## src/rtl/ps2_rx_frame.sv

```systemverilog
// PS/2 device-to-host receiver: synchronise, deglitch and deframe 11-bit frames.
// Optional parity checking is enabled with the PS2_PARITY_CHECK_EN macro.
module ps2_rx_frame #(
    parameter int FILTER_LEN     = 8,
    parameter int TIMEOUT_CYCLES = 50000
) (
    input  logic        i_clk,
    input  logic        i_rst_n,
    input  logic        i_PS2C,
    input  logic        i_PS2D,
    output logic [23:0] o_Data,
    output logic [7:0]  o_Byte,
    output logic        o_Valid,
    output logic        o_Error,
    output logic        o_Busy
);

    localparam int TW = (TIMEOUT_CYCLES > 1) ? $clog2(TIMEOUT_CYCLES) : 1;
    localparam logic [7:0]    FL_MAX = 8'(FILTER_LEN - 1);
    localparam logic [TW-1:0] TO_MAX = TW'(TIMEOUT_CYCLES - 1);

    typedef enum logic [1:0] {IDLE, DATA, PARITY, STOP} state_t;

    logic          c_meta, c_sync, d_meta, d_sync;
    logic          filt;
    logic [7:0]    filt_cnt;
    logic          fall;
    logic [TW-1:0] to_cnt;
    logic          timeout;

    state_t        state, state_nx;
    logic [7:0]    shift, shift_nx;
    logic [2:0]    bit_cnt, bit_cnt_nx;
    logic [7:0]    byte_nx;
    logic [23:0]   data_nx;
    logic          valid_nx, error_nx;
    logic          good;
`ifdef PS2_PARITY_CHECK_EN
    logic          par, par_nx;
`endif

    // NOTE: state registers use non-blocking assignments so every flop samples pre-edge values.
    always_ff @(posedge i_clk or negedge i_rst_n) begin
        if (!i_rst_n) begin
            c_meta   <= 1'b1;
            c_sync   <= 1'b1;
            d_meta   <= 1'b1;
            d_sync   <= 1'b1;
            filt     <= 1'b1;
            filt_cnt <= '0;
        end else begin
            c_meta <= i_PS2C;
            c_sync <= c_meta;
            d_meta <= i_PS2D;
            d_sync <= d_meta;
            if (c_sync != filt) begin
                if (filt_cnt == FL_MAX) begin
                    filt     <= c_sync;
                    filt_cnt <= '0;
                end else begin
                    filt_cnt <= filt_cnt + 8'd1;
                end
            end else begin
                filt_cnt <= '0;
            end
        end
    end

    // The fall event is the cycle in which the filtered clock commits to 0.
    assign fall    = filt && !c_sync && (filt_cnt == FL_MAX);
    assign timeout = (state != IDLE) && (to_cnt == TO_MAX);

    always_ff @(posedge i_clk or negedge i_rst_n) begin
        if (!i_rst_n) begin
            to_cnt <= '0;
        end else if (state == IDLE || fall || timeout) begin
            to_cnt <= '0;
        end else begin
            to_cnt <= to_cnt + TW'(1);
        end
    end

    always_ff @(posedge i_clk or negedge i_rst_n) begin
        if (!i_rst_n) begin
            state   <= IDLE;
            shift   <= '0;
            bit_cnt <= '0;
            o_Byte  <= '0;
            o_Data  <= '0;
            o_Valid <= 1'b0;
            o_Error <= 1'b0;
`ifdef PS2_PARITY_CHECK_EN
            par     <= 1'b0;
`endif
        end else begin
            state   <= state_nx;
            shift   <= shift_nx;
            bit_cnt <= bit_cnt_nx;
            o_Byte  <= byte_nx;
            o_Data  <= data_nx;
            o_Valid <= valid_nx;
            o_Error <= error_nx;
`ifdef PS2_PARITY_CHECK_EN
            par     <= par_nx;
`endif
        end
    end

    // NOTE: every combinational output is defaulted first so no path can infer a latch.
    always_comb begin
        state_nx   = state;
        shift_nx   = shift;
        bit_cnt_nx = bit_cnt;
        byte_nx    = o_Byte;
        data_nx    = o_Data;
        valid_nx   = 1'b0;
        error_nx   = 1'b0;
        good       = 1'b0;
`ifdef PS2_PARITY_CHECK_EN
        par_nx     = par;
`endif
        if (fall) begin
            unique case (state)
                IDLE: begin
                    if (!d_sync) begin
                        state_nx   = DATA;
                        bit_cnt_nx = '0;
                    end else begin
                        error_nx = 1'b1;
                    end
                end
                DATA: begin
                    shift_nx   = {d_sync, shift[7:1]};
                    bit_cnt_nx = bit_cnt + 3'd1;
                    if (bit_cnt == 3'd7) state_nx = PARITY;
                end
                PARITY: begin
`ifdef PS2_PARITY_CHECK_EN
                    par_nx = d_sync;
`endif
                    state_nx = STOP;
                end
                STOP: begin
`ifdef PS2_PARITY_CHECK_EN
                    good = d_sync && ((^shift) ^ par);
`else
                    good = d_sync;
`endif
                    if (good) begin
                        byte_nx  = shift;
                        data_nx  = {o_Data[15:0], shift};
                        valid_nx = 1'b1;
                    end else begin
                        error_nx = 1'b1;
                    end
                    state_nx = IDLE;
                end
                default: state_nx = IDLE;
            endcase
        end else if (timeout) begin
            state_nx = IDLE;
            error_nx = 1'b1;
        end
    end

    assign o_Busy = (state != IDLE);

endmodule

```

## config.mk

```make
export PLATFORM = asap7
export DESIGN_NAME = ps2_rx_frame
export DESIGN_NICKNAME = d
export VERILOG_FILES = /design/src/rtl/ps2_rx_frame.sv
export SDC_FILE = /design/constraint.sdc
export NUM_CORES = 1
export LEC_CHECK = 0
export BUFFER_PORTS_ARGS = -buffer_cell BUFx2_ASAP7_75t_R
export CAP_MARGIN = 40
export CORE_ASPECT_RATIO = 1.4
export CORE_UTILIZATION = 40
export CORNER = TC
export CTS_CLUSTER_DIAMETER = 40
export DETAILED_ROUTE_END_ITERATION = 16
export GPL_ROUTABILITY_DRIVEN = 0
export GPL_TIMING_DRIVEN = 0
export MAX_ROUTING_LAYER = M5
export RECOVER_POWER = 100
export SETUP_SLACK_MARGIN = 50.0
export SLEW_MARGIN = 40
export SYNTH_ARGS = -nofsm -noshare
export SYNTH_HDL_FRONTEND = slang
export SYNTH_SLANG_ARGS = --single-unit
```

## constraint.sdc

```tcl
# times in ps, capacitances in fF
create_clock -name i_clk -period 440 [get_ports i_clk]
set_input_delay 66 -clock i_clk [delete_from_list [all_inputs] [get_ports i_clk]]
set_output_delay 66 -clock i_clk [all_outputs]
set_load 1 [all_outputs]
```

==> results of run 1 <==
[power breakdown]
| part | internal (mW) | total (mW) | switching [mW] |
|---|---|---|---|
| Combinational | 0.0111 | 0.0292 | 0.0181 |
| Clock | 0.0850 | 0.149 | 0.0640 |
| Sequential | 0.110 | 0.114 | 0.00451 |
[path summary, 6_finish.rpt]
kind                                   end   startpoint  cells past startpoint  slack [ps]
worst max-delay path            to_cnt[14]  filt_cnt[1]                      5         118
worst min-delay path                c_meta       i_PS2C                      2          19
worst max register to register  to_cnt[14]  filt_cnt[1]                      5         118
worst min register to register      c_sync       c_meta                      1          46
max in group asynchronous           d_meta      i_rst_n                      1         243
min in group asynchronous       bit_cnt[1]      i_rst_n                      1          63
[through the flow]
step	power (mW)	std cells	cell area (um2)
2_1_floorplan	0.140	382	51.3
3_3_place_gp	0.146	514	56.8
3_5_place_dp	0.147	514	56.8
4_1_cts	0.295	530	58.9
5_1_grt	0.304	531	58.6
6_report	0.292	531	58.6
[logic make-up after synthesis]
kind of cell | count (synthesis) | synth area share
simple gates | 101 | 0.205
compound gates | 71 | 0.156
flops | 68 | 0.533
buf+inv | 67 | 0.0808
xor+xnor | 7 | 0.0232
other cells | 1 | 0.000905
[registers in the layout, indices dropped and copies added, names as in the netlist]
name	count
filt_cnt	8
to_cnt	16
shift	8
filt	1
o_Error	1
c_sync	1
d_meta	1
state	2
o_Valid	1
o_Data	24
d_sync	1
bit_cnt	3
c_meta	1
[placed cells by master (no fill, tap or decap), types with 2 or more instances in the layout]
cell | Yosys | layout
BUFx10 | 0 | 5
XOR2x2 | 6 | 6
OA21x2 | 20 | 20
AND4x2 | 2 | 2
BUFx2 | 20 | 64
AND4x1 | 12 | 12
AND2x2 | 10 | 10
AO21x2 | 2 | 2
OR4x1 | 3 | 4
NAND2x1 | 12 | 12
OR2x2 | 2 | 2
TIEHIx1 | 1 | 68
AOI21x1 | 16 | 16
NOR2x1 | 7 | 7
INVx1 | 42 | 42
AND3x1 | 31 | 31
DFFASRHQNx1 | 68 | 68
OR4x2 | 3 | 2
BUFx4 | 0 | 9
OR5x1 | 6 | 6
AO32x1 | 2 | 2
AO21x1 | 20 | 20
OR3x1 | 9 | 9
OAI21x1 | 9 | 9
[routing by layer]
| metal | global-route usage | routed length [um] | part of all wire |
|---|---|---|---|
| M7 | - | 0 | 0 |
| M6 | - | 0 | 0 |
| M4 | 0.0198 | 50 | 0.060 |
| M3 | 0.135 | 442 | 0.53 |
| M5 | 0.0227 | 21 | 0.025 |
| M2 | 0.136 | 315 | 0.38 |
[cell type report]
cell class | instances | share of cell area
sequential | 68 | 0.440
multi-input combinational | 179 | 0.314
tie | 68 | 0.0508
timing repair buffer | 40 | 0.0498
tap | 94 | 0.0468
clock buffer | 14 | 0.0331
buffer | 25 | 0.0324
inverter | 42 | 0.0314
clock inverter | 1 | 0.00149
[timing repair]
item                                    4_1_cts  5_1_grt
endpoints found under the setup margin        0        0
hold buffers                                  1        1
endpoints found under the hold margin         1        1
==> metrics.txt, run 1 <==
setup TNS=0 ps; Synth cell types=30; Initial Utilization=0.412; Die ar.=169 um2; post-CTS sizing=0; Post-synth top flop=DFFASRHQNx1; Critical path buffers and inverters=1; share of the synthesized area in the top cell type=0.533; fmax=3100 MHz; worst path arrival time=~370 ps; nets=approximately 440; clk buf depth=2; clock transition at the registers of the reported paths=22 ps; fillers=628; Worst setup SP type=flip-flop; endpoints failing hold=0; postcts setup bufs=0; Setup Crit Path Kind=flip-flop to flip-flop; RSZ-0062 raised after global routing=false; Power Density=~5000 nW/um2; Slowest cell on crit path=DFFASRHQNx1; period utilisation layout=0.733; largest net degree at the start of global routing=69; 1st-iter DRT viols=54; largest cells by area after synthesis=DFFASRHQNx1, AND3x1, OA21x2, AOI21x1, INVx1; Worst EP required=485 ps; detailed-router iteration count before antenna repair=4; worst-path fanout max=10; crit path time final=approximately 320 ps; vias=3157; final setup violation count=0; Die X=between 10 and 15 um; area grow syn2layout=21.2%; worst hold path type=primary input to flip-flop; # Max-Cap Violations=0; Vias/cell=5.95; mean post-synth cell area=around 0.15 um2; Setup WS pre-CTS=~140 ps; worst hold slack=approximately 19 ps; leading area contributor after synthesis=DFFASRHQNx1; Slew headroom=0.0132; most common cell in the netlist=DFFASRHQNx1; dpl hpwl=between 500 and 600 um; Sink Count=approximately 70; share of layout cells above drive strength 1=0.291; Core ar.=approximately 120 um2; H-Tree Depth=3; Clock Skew=~4.0 ps; die height=roughly 15 um; Final WS setup=between 100 and 150 ps; CTS Root Cell=BUFx4; Largest stage delay, worst path=a little under 80 ps; port buffer count=38; Worst VDD drop=1.82 mV; Yosys reg bits=slightly below 70; post-detailed-route wirelength per cell=~1.6 um; Worst-Skew Late Latency=62 ps; vias in the first global route=3072; CTS Buf Count=9; cell family with most CP delay=simple AND/OR/NAND/NOR gates; CP Cell Sequence=NOR3x1, AND5x1, NOR2x1, BUFx2, AND4x2; first-pass GRT wire length=around 1.4 mm; Post-synth ARST share=1.00; Post-Syn Area=48.3 um2; TritonCTS clock tree=built; residual DRC count=0; Core Util, Final=0.500; standard-cell rows=47; status=finished, final reports clean; ant diodes=0; multi-input logic area=~18 um2; leakage power=~44 nW; Ys Warns=1; Post-synth top cells=DFFASRHQNx1, INVx1, AND3x1; Slew @ Worst Pin=316 ps; ANT nets after route=0; GR Util All Layers=0.0837; post-synthesis cell count=between 300 and 400; GRT Residual Overflow=0; crit end category=flip-flop; I/O Pins=39; drt total wl=roughly 830 um; Slew Limit Fails=0; FF+latch area=approximately 26 um2; post-synthesis sequential area ratio=0.533
Power figures use the tool's default switching activity.
==> run 2: changes to the inputs <==
--- a/config.mk
+++ b/config.mk
@@ -5,6 +5,7 @@
 export SDC_FILE = /design/constraint.sdc
 export NUM_CORES = 1
 export LEC_CHECK = 0
+export ABC_AREA = 1
 export BUFFER_PORTS_ARGS = -buffer_cell BUFx2_ASAP7_75t_R
 export CAP_MARGIN = 40
 export CORE_ASPECT_RATIO = 1.4
==> constraint.sdc (replaced) <==
# times in ps, capacitances in fF
create_clock -name i_clk -period 308 [get_ports i_clk]
set_input_delay 46.2 -clock i_clk [delete_from_list [all_inputs] [get_ports i_clk]]
set_output_delay 46.2 -clock i_clk [all_outputs]
set_load 1 [all_outputs]
==> run 2 against run 1 <==
  * The run now ends with slew limit unresolved
  * Worst hold slack lost 2.1 ps
  * Register-to-register slack worse by 85 ps
  * Global-route usage decreased by 0.39 points
  * Cell count increased by 17%
  * Flip-flop and latch count stayed put
  * Clock-buffer cell count fell by 1
  * Design area increased by 13%
  * Setup slack got worse by 85 ps
  * Utilization rose by 2.2 points
  * Combinational power up 90%
  * Synthesized cell count is 14% higher
==> metrics.txt, run 2 <==
cell family with most CP delay=simple AND/OR/NAND/NOR gates; register bank with the most flops=o_Data; Worst VDD drop=2.43 mV (+34%); Post-synth top cells=DFFASRHQNx1, NAND2x1, INVx1; 1st-iter DRT viols=35 (-35%); leakage power=52.1 nW (+17%); Setup WS pre-CTS=7.98 ps (-132 ps); crit path time final=275 ps (-47.4 ps); Regs by FF count=o_Data (24), to_cnt (16); first-pass GRT wire length=1.44 mm (+2.1%); most frequent cells in the layout=BUFx2, DFFASRHQNx1, TIEHIx1, NAND2x1, INVx1; Critical path buffers and inverters=3 (+2); hold path depth=3 (+1); Slew @ Worst Pin=331 ps (+15.3 ps); register-to-register setup slack=33 ps (-85 ps); # Max-Cap Violations=0 (unchanged); nets=523 (+20%); worst-path fanout max=7 (-3); Slew headroom=-0.0346 (-0.0478); Slowest cell on crit path=DFFASRHQNx1; Post-DP Area=60.7 um2 (+6.9%); Synth cell types=25 (-17%); RSZ-0062 raised after global routing=true; Final WS setup=33.1 ps (-84.6 ps); Initial Utilization=0.410 (-0.00223); leading area contributor after synthesis=DFFASRHQNx1; design area=66.0 um2 (+13%); clock transition at the registers of the reported paths=22 ps (about the same); max reg flops=24 (unchanged); Slew Limit Fails=50 (+50); setup TNS=0 ps (unchanged); Clock Skew=3.93 ps (-0.0320 ps); ant diodes=0 (unchanged); Worst Hold Launch=i_PS2D; crit end category=flip-flop; H-Tree Depth=3 (unchanged); vias in the first global route=3177 (+3.4%); Setup Crit Path Kind=flip-flop to flip-flop; Reg-to-Reg Start=filt_cnt[3]; Power Density=6180 nW/um2 (+24%); Core ar.=126 um2 (+7.9%); Worst EP required=352 ps (-134 ps); Post-synth ARST share=1.00 (unchanged); port buffer count=38 (unchanged); clk buf depth=2 (unchanged); final setup violation count=0 (unchanged); largest net degree at the start of global routing=69 (unchanged); die height=15.5 um (+3.1%); vias=3185 (+0.89%); Die X=11.6 um (+3.0%); Worst path most repeated cell=NOR2x1; CTS Root Cell=BUFx4; GR Util All Layers=0.0798 (-0.00388); R2R cell count=9 (+4); Sink Count=68 (unchanged); post-detailed-route wirelength per cell=1.34 um (-14%); Ys Warns=1 (unchanged); Worst setup SP type=flip-flop; fmax=3640 MHz (+17%); largest cells by area after synthesis=DFFASRHQNx1, NAND2x1, NOR2x1, OAI21x1, INVx1; RR Endpoint=to_cnt[15]; worst path arrival time=319 ps (-49 ps); status=complete, but fails checks; post-synthesis sequential area ratio=0.497 (-0.0364); ANT nets after route=0 (unchanged); hold endpoint=d_meta; most common cell after layout, fill and taps aside=BUFx2; most common cell in the netlist=DFFASRHQNx1; Post-synth top flop=DFFASRHQNx1; Worst-Skew Late Latency=62 ps (about the same); dpl hpwl=591 um (-0.61%); GRT Residual Overflow=0 (unchanged); share of layout cells above drive strength 1=0.281 (-0.0101); CP Cell Sequence=INVx1, NOR2x1, NAND2x2, NOR2x1, NAND2x1, BUFx6f, NAND3x2, BUFx2, AOI21x1; period utilisation layout=0.893 (+0.160); Post-Syn Area=51.9 um2 (+7.3%); CTS Buf Count=9 (unchanged); residual DRC count=0 (unchanged); detailed-router iteration count before antenna repair=3 (-1); failing checks=slew limit; Die ar.=180 um2 (+6.2%); mean post-synth cell area=0.145 um2 (-5.8%); Yosys reg bits=68 (unchanged); standard-cell rows=49 (+4.3%); I/O Pins=39 (unchanged); drt total wl=835 um (+0.60%); post-synthesis cell count=359 (+14%); area grow syn2layout=27.1%; TritonCTS clock tree=built; Largest stage delay, worst path=63 ps (-16 ps); worst hold path type=primary input to flip-flop; Vias/cell=5.12 (-14%); share of the synthesized area in the top cell type=0.497 (-0.0364); endpoints failing hold=0 (unchanged)
==> run 2: changes by cell type after synthesis, moves of 8 or more <==
cell	before	now
NAND2x1	12	63
NOR2x1	7	45
AND3x1	31	5
OAI21x1	9	32
INVx1	42	61
OA21x2	20	1
AO21x1	20	5
BUFx2	20	9
AND4x1	12	2
AOI21x1	16	8
==> run 2: power by group <==
group          internal [mW]  leakage, nW  switching (mW)  total [mW]
registers              0.158         9.73         0.00762       0.166
logic                 0.0221         40.2          0.0333      0.0554
clock network         0.0945         2.16          0.0916       0.186
==> run 2: worst max-delay path by stage <==
stage	start	end	cells past startpoint
after global routing	filt_cnt[3]	to_cnt[13]	9
after CTS	filt_cnt[3]	shift[6]	10
after detailed placement	filt_cnt[3]	shift[6]	9
after floorplan	filt_cnt[3]	shift[0]	9
after global placement	filt_cnt[0]	shift[6]	8
final	filt_cnt[3]	to_cnt[15]	9
==> run 2: what timing repair did <==
action                                  4_1_cts  5_1_grt
hold buffers                                  4        0
pin swaps                                     6       24
gates cloned                                  2        0
endpoints found under the setup margin       47       35
hold endpoints to repair                      2        0
setup buffers                                23       15
gates resized for setup                       9        2
==> run 2: kinds of logic after synthesis <==
| logic type | count (synthesis) | share of synthesized area |
|---|---|---|
| AO/OA/AOI/OAI | 47 | 0.104 |
| XOR/XNOR | 14 | 0.0433 |
| buffers and inverters | 78 | 0.0804 |
| flip-flops | 68 | 0.497 |
| other | 1 | 0.000843 |
| AND/OR/NAND/NOR | 151 | 0.275 |
==> run 2: metrics by stage <==
step	hold slack, ps	std cells	util	power [mW]
2_1_floorplan	19.5	426	-	0.208
3_3_place_gp	46.8	562	0.480	0.217
3_5_place_dp	46.9	562	0.480	0.217
4_1_cts	15.1	607	0.518	0.412
5_1_grt	12.6	622	0.522	0.422
6_report	16.9	622	0.522	0.408
==> run 2: worst min-delay path: cells and delay by family <==
| kind | cells | cell delay, ps |
|---|---|---|
| buffers and inverters | 3 | 49 |
==> run 2: layer usage <==
layer  routed length, um  share of wire  up-vias  GRT usage
M1                     -              -     1332          -
M2                   321           0.38     1757      0.127
M3                   454           0.54       72      0.132
M4                    39          0.047       24     0.0178
M5                    20          0.024        0     0.0211
M6                     0              0        0          -
M7                     0              0        -          -
==> run 2: final cells by class <==
cell class	instances	area [um2]
repair buffers	82	6.47
tie cells	68	2.97
clock buffers	13	1.55
multi-input cells	212	22.1
plain buffers	16	1.28
fillers	707	60.5
flip-flops and latches	68	25.8
inverters	62	2.76
clock inverters	3	0.219
well taps	98	2.86
==> run 3: changes to the inputs <==
--- a/config.mk
+++ b/config.mk
@@ -8,7 +8,7 @@
 export ABC_AREA = 1
 export BUFFER_PORTS_ARGS = -buffer_cell BUFx2_ASAP7_75t_R
 export CAP_MARGIN = 40
-export CORE_ASPECT_RATIO = 1.4
+export CORE_ASPECT_RATIO = 0.9
 export CORE_UTILIZATION = 40
 export CORNER = TC
 export CTS_CLUSTER_DIAMETER = 40
==> run 3 against run 2 <==
  * The flow now finishes without violations
  * Utilization shrank 0.54 points
  * Wire length up 0.36%
  * Setup slack better by 8.9 ps
  * Largest cell class unchanged
  * Largest power group unchanged
==> metrics.txt, run 3 (same netlist as run 2, synthesis figures left out) <==
internal power=0.262 mW (-4.7%); Worst setup SP type=flip-flop; # Max-Cap Violations=0 (unchanged); Slew headroom=0.0133 (+0.0478); drt total wl=838 um (+0.36%); 1st-iter DRT viols=51 (+46%); nets=509 (-2.7%); ant diodes=0 (unchanged); RR Endpoint=o_Data[21]; Slew Limit Fails=0 (-100%); leakage power=51.3 nW (-1.6%); register-to-register setup slack=42 ps (+9 ps); final setup violation count=0 (unchanged); CP startpoint=filt_cnt[1]; RSZ-0062 raised after global routing=true; port buffer count=38 (unchanged); post-detailed-route wirelength per cell=1.43 um (+6.2%); Setup Crit Path Kind=flip-flop to flip-flop; endpoints failing hold=0 (unchanged); crit path capture=o_Data[21]; CTS Buf Count=9 (unchanged); Core Util, Final=0.516 (-0.00543); M3 routed WL=398 um (-12%); Core ar.=126 um2 (-0.62%); worst hold slack=16.8 ps (-0.0475 ps); Worst-Skew Late Latency=62 ps (about the same); Initial Utilization=0.413 (+0.00257); Clock power frac=0.438 (-0.019); Regs by FF count=o_Data (24), to_cnt (16); die height=12.8 um (-17%); Reg-to-Reg Start=filt_cnt[1]; largest net degree at the start of global routing=69 (unchanged); first-pass GRT wire length=1.45 mm (+0.97%); status=finished, final reports clean; Slew @ Worst Pin=316 ps (-15.3 ps); Die X=14.0 um (+20%); I/O Pins=39 (unchanged); setup TNS=0 ps (unchanged); TritonCTS clock tree=built; dpl hpwl=587 um (-0.59%); sw frac=0.329 (+0.00370); Die ar.=179 um2 (-0.31%); worst path arrival time=309 ps (-10 ps); CTS Root Cell=BUFx4; Sink Count=68 (unchanged); worst-path fanout max=10 (+3); R2R cell count=7 (-2); vias=3247 (+1.9%); clk buf depth=2 (unchanged); detailed-router iteration count before antenna repair=2 (-1); combinational share of power=0.137 (about the same); Flop pwr share=0.426 (+0.018); max reg flops=24 (unchanged); Vias/cell=5.52 (+7.8%); residual DRC count=0 (unchanged); Post-DP Area=60.1 um2 (-0.96%); standard-cell rows=39 (-20%); Final WS setup=42.0 ps (+8.92 ps); Clock Skew=3.95 ps (+0.0146 ps); Worst Hold Launch=i_PS2C; Worst EP required=351 ps (about the same); NetSw=0.128 mW (-3.1%); area grow syn2layout=25.0%; Worst VDD drop=2.54 mV (+4.8%); WL M2=364 um (+13%); M4 Wirelength=55 um (+41%); period utilisation layout=0.864 (-0.0290); GR Util All Layers=0.0822 (+0.00239); Power Density=6020 nW/um2 (-2.5%); vias in the first global route=3145 (-1.0%); crit end category=flip-flop; clock transition at the registers of the reported paths=21 ps (about the same); GRT Residual Overflow=0 (unchanged); fmax=3760 MHz (+3.4%); crit path time final=266 ps (-8.92 ps); register bank with the most flops=o_Data; ANT nets after route=0 (unchanged); share of layout cells above drive strength 1=0.275 (-0.00602); H-Tree Depth=3 (unchanged); design area=64.9 um2 (-1.7%); worst hold path type=primary input to flip-flop; most frequent cells in the layout=DFFASRHQNx1, TIEHIx1, BUFx2, INVx1, NAND2x1; Setup WS pre-CTS=9.58 ps (+1.60 ps)
[run 3: cell types whose count changed in the layout (fill, tap and decap cells not counted)]
cell,before,now
BUFx12f,0,1
BUFx8,2,0
NAND2x2,4,11
BUFx6f,3,6
INVx3,3,1
BUFx3,27,20
NAND2x1,62,55
BUFx2,69,62
[run 3: final cells by class]
cell class              count  area [um2]
plain buffers              16        1.55
clock buffers              15        1.49
clock inverters             1      0.0729
fillers                   699        60.8
inverters                  62        2.76
multi-input cells         212        22.5
flip-flops and latches     68        25.8
well taps                  78        2.27
tie cells                  68        2.97
repair buffers             68        5.50
[run 3: worst max-delay path, cell delays in order, from the launching register on]
cell and delay (ps):
DFFASRHQNx1 69, NOR2x2 22, NAND2x1 22, NOR2x2 17, NAND2x2 22, NOR2x1 28, BUFx2 45, OAI21x1 19
[run 3: worst min path at each step]
| stage | end | slack, ps | cells past startpoint |
|---|---|---|---|
| finish | c_meta | 17 | 3 |
| global route | c_meta | 11 | 3 |
| CTS | c_meta | 14 | 3 |
| detailed placement | d_sync | 47 | 1 |
| global placement | d_sync | 47 | 1 |
| floorplan | c_meta | 20 | 0 |
[run 3: power groups by stage]
stage / sequential, mW / combinational (mW) / clock [mW]
2_1_floorplan: 0.173 / 0.0347 / 0
3_3_place_gp: 0.174 / 0.0426 / 0
3_5_place_dp: 0.174 / 0.0437 / 0
4_1_cts: 0.166 / 0.0552 / 0.176
5_1_grt: 0.167 / 0.0570 / 0.185
6_report: 0.166 / 0.0534 / 0.171
[run 3: layer usage]
layer / GRT usage / vias to the layer above / share of wire
M1: - / 1303 / -
M2: 0.146 / 1832 / 0.43
M3: 0.120 / 92 / 0.47
M4: 0.0209 / 20 / 0.066
M5: 0.0241 / 0 / 0.024
M6: - / 0 / 0
M7: - / - / 0
[run 3: metrics by stage]
| stage | power, mW | cells |
|---|---|---|
| after global routing | 0.409 | 588 |
| after CTS | 0.397 | 583 |
| after detailed placement | 0.218 | 542 |
| after floorplan | 0.208 | 426 |
| final | 0.391 | 588 |
| after global placement | 0.216 | 542 |
[run 3: what timing repair did]
item,in CTS,in global routing
resized for setup,11,3
hold buffers,4,0
cloned,1,0
endpoints found under the setup margin,47,36
setup buffers,20,5
pin swaps,8,3
hold endpoints to repair,2,0
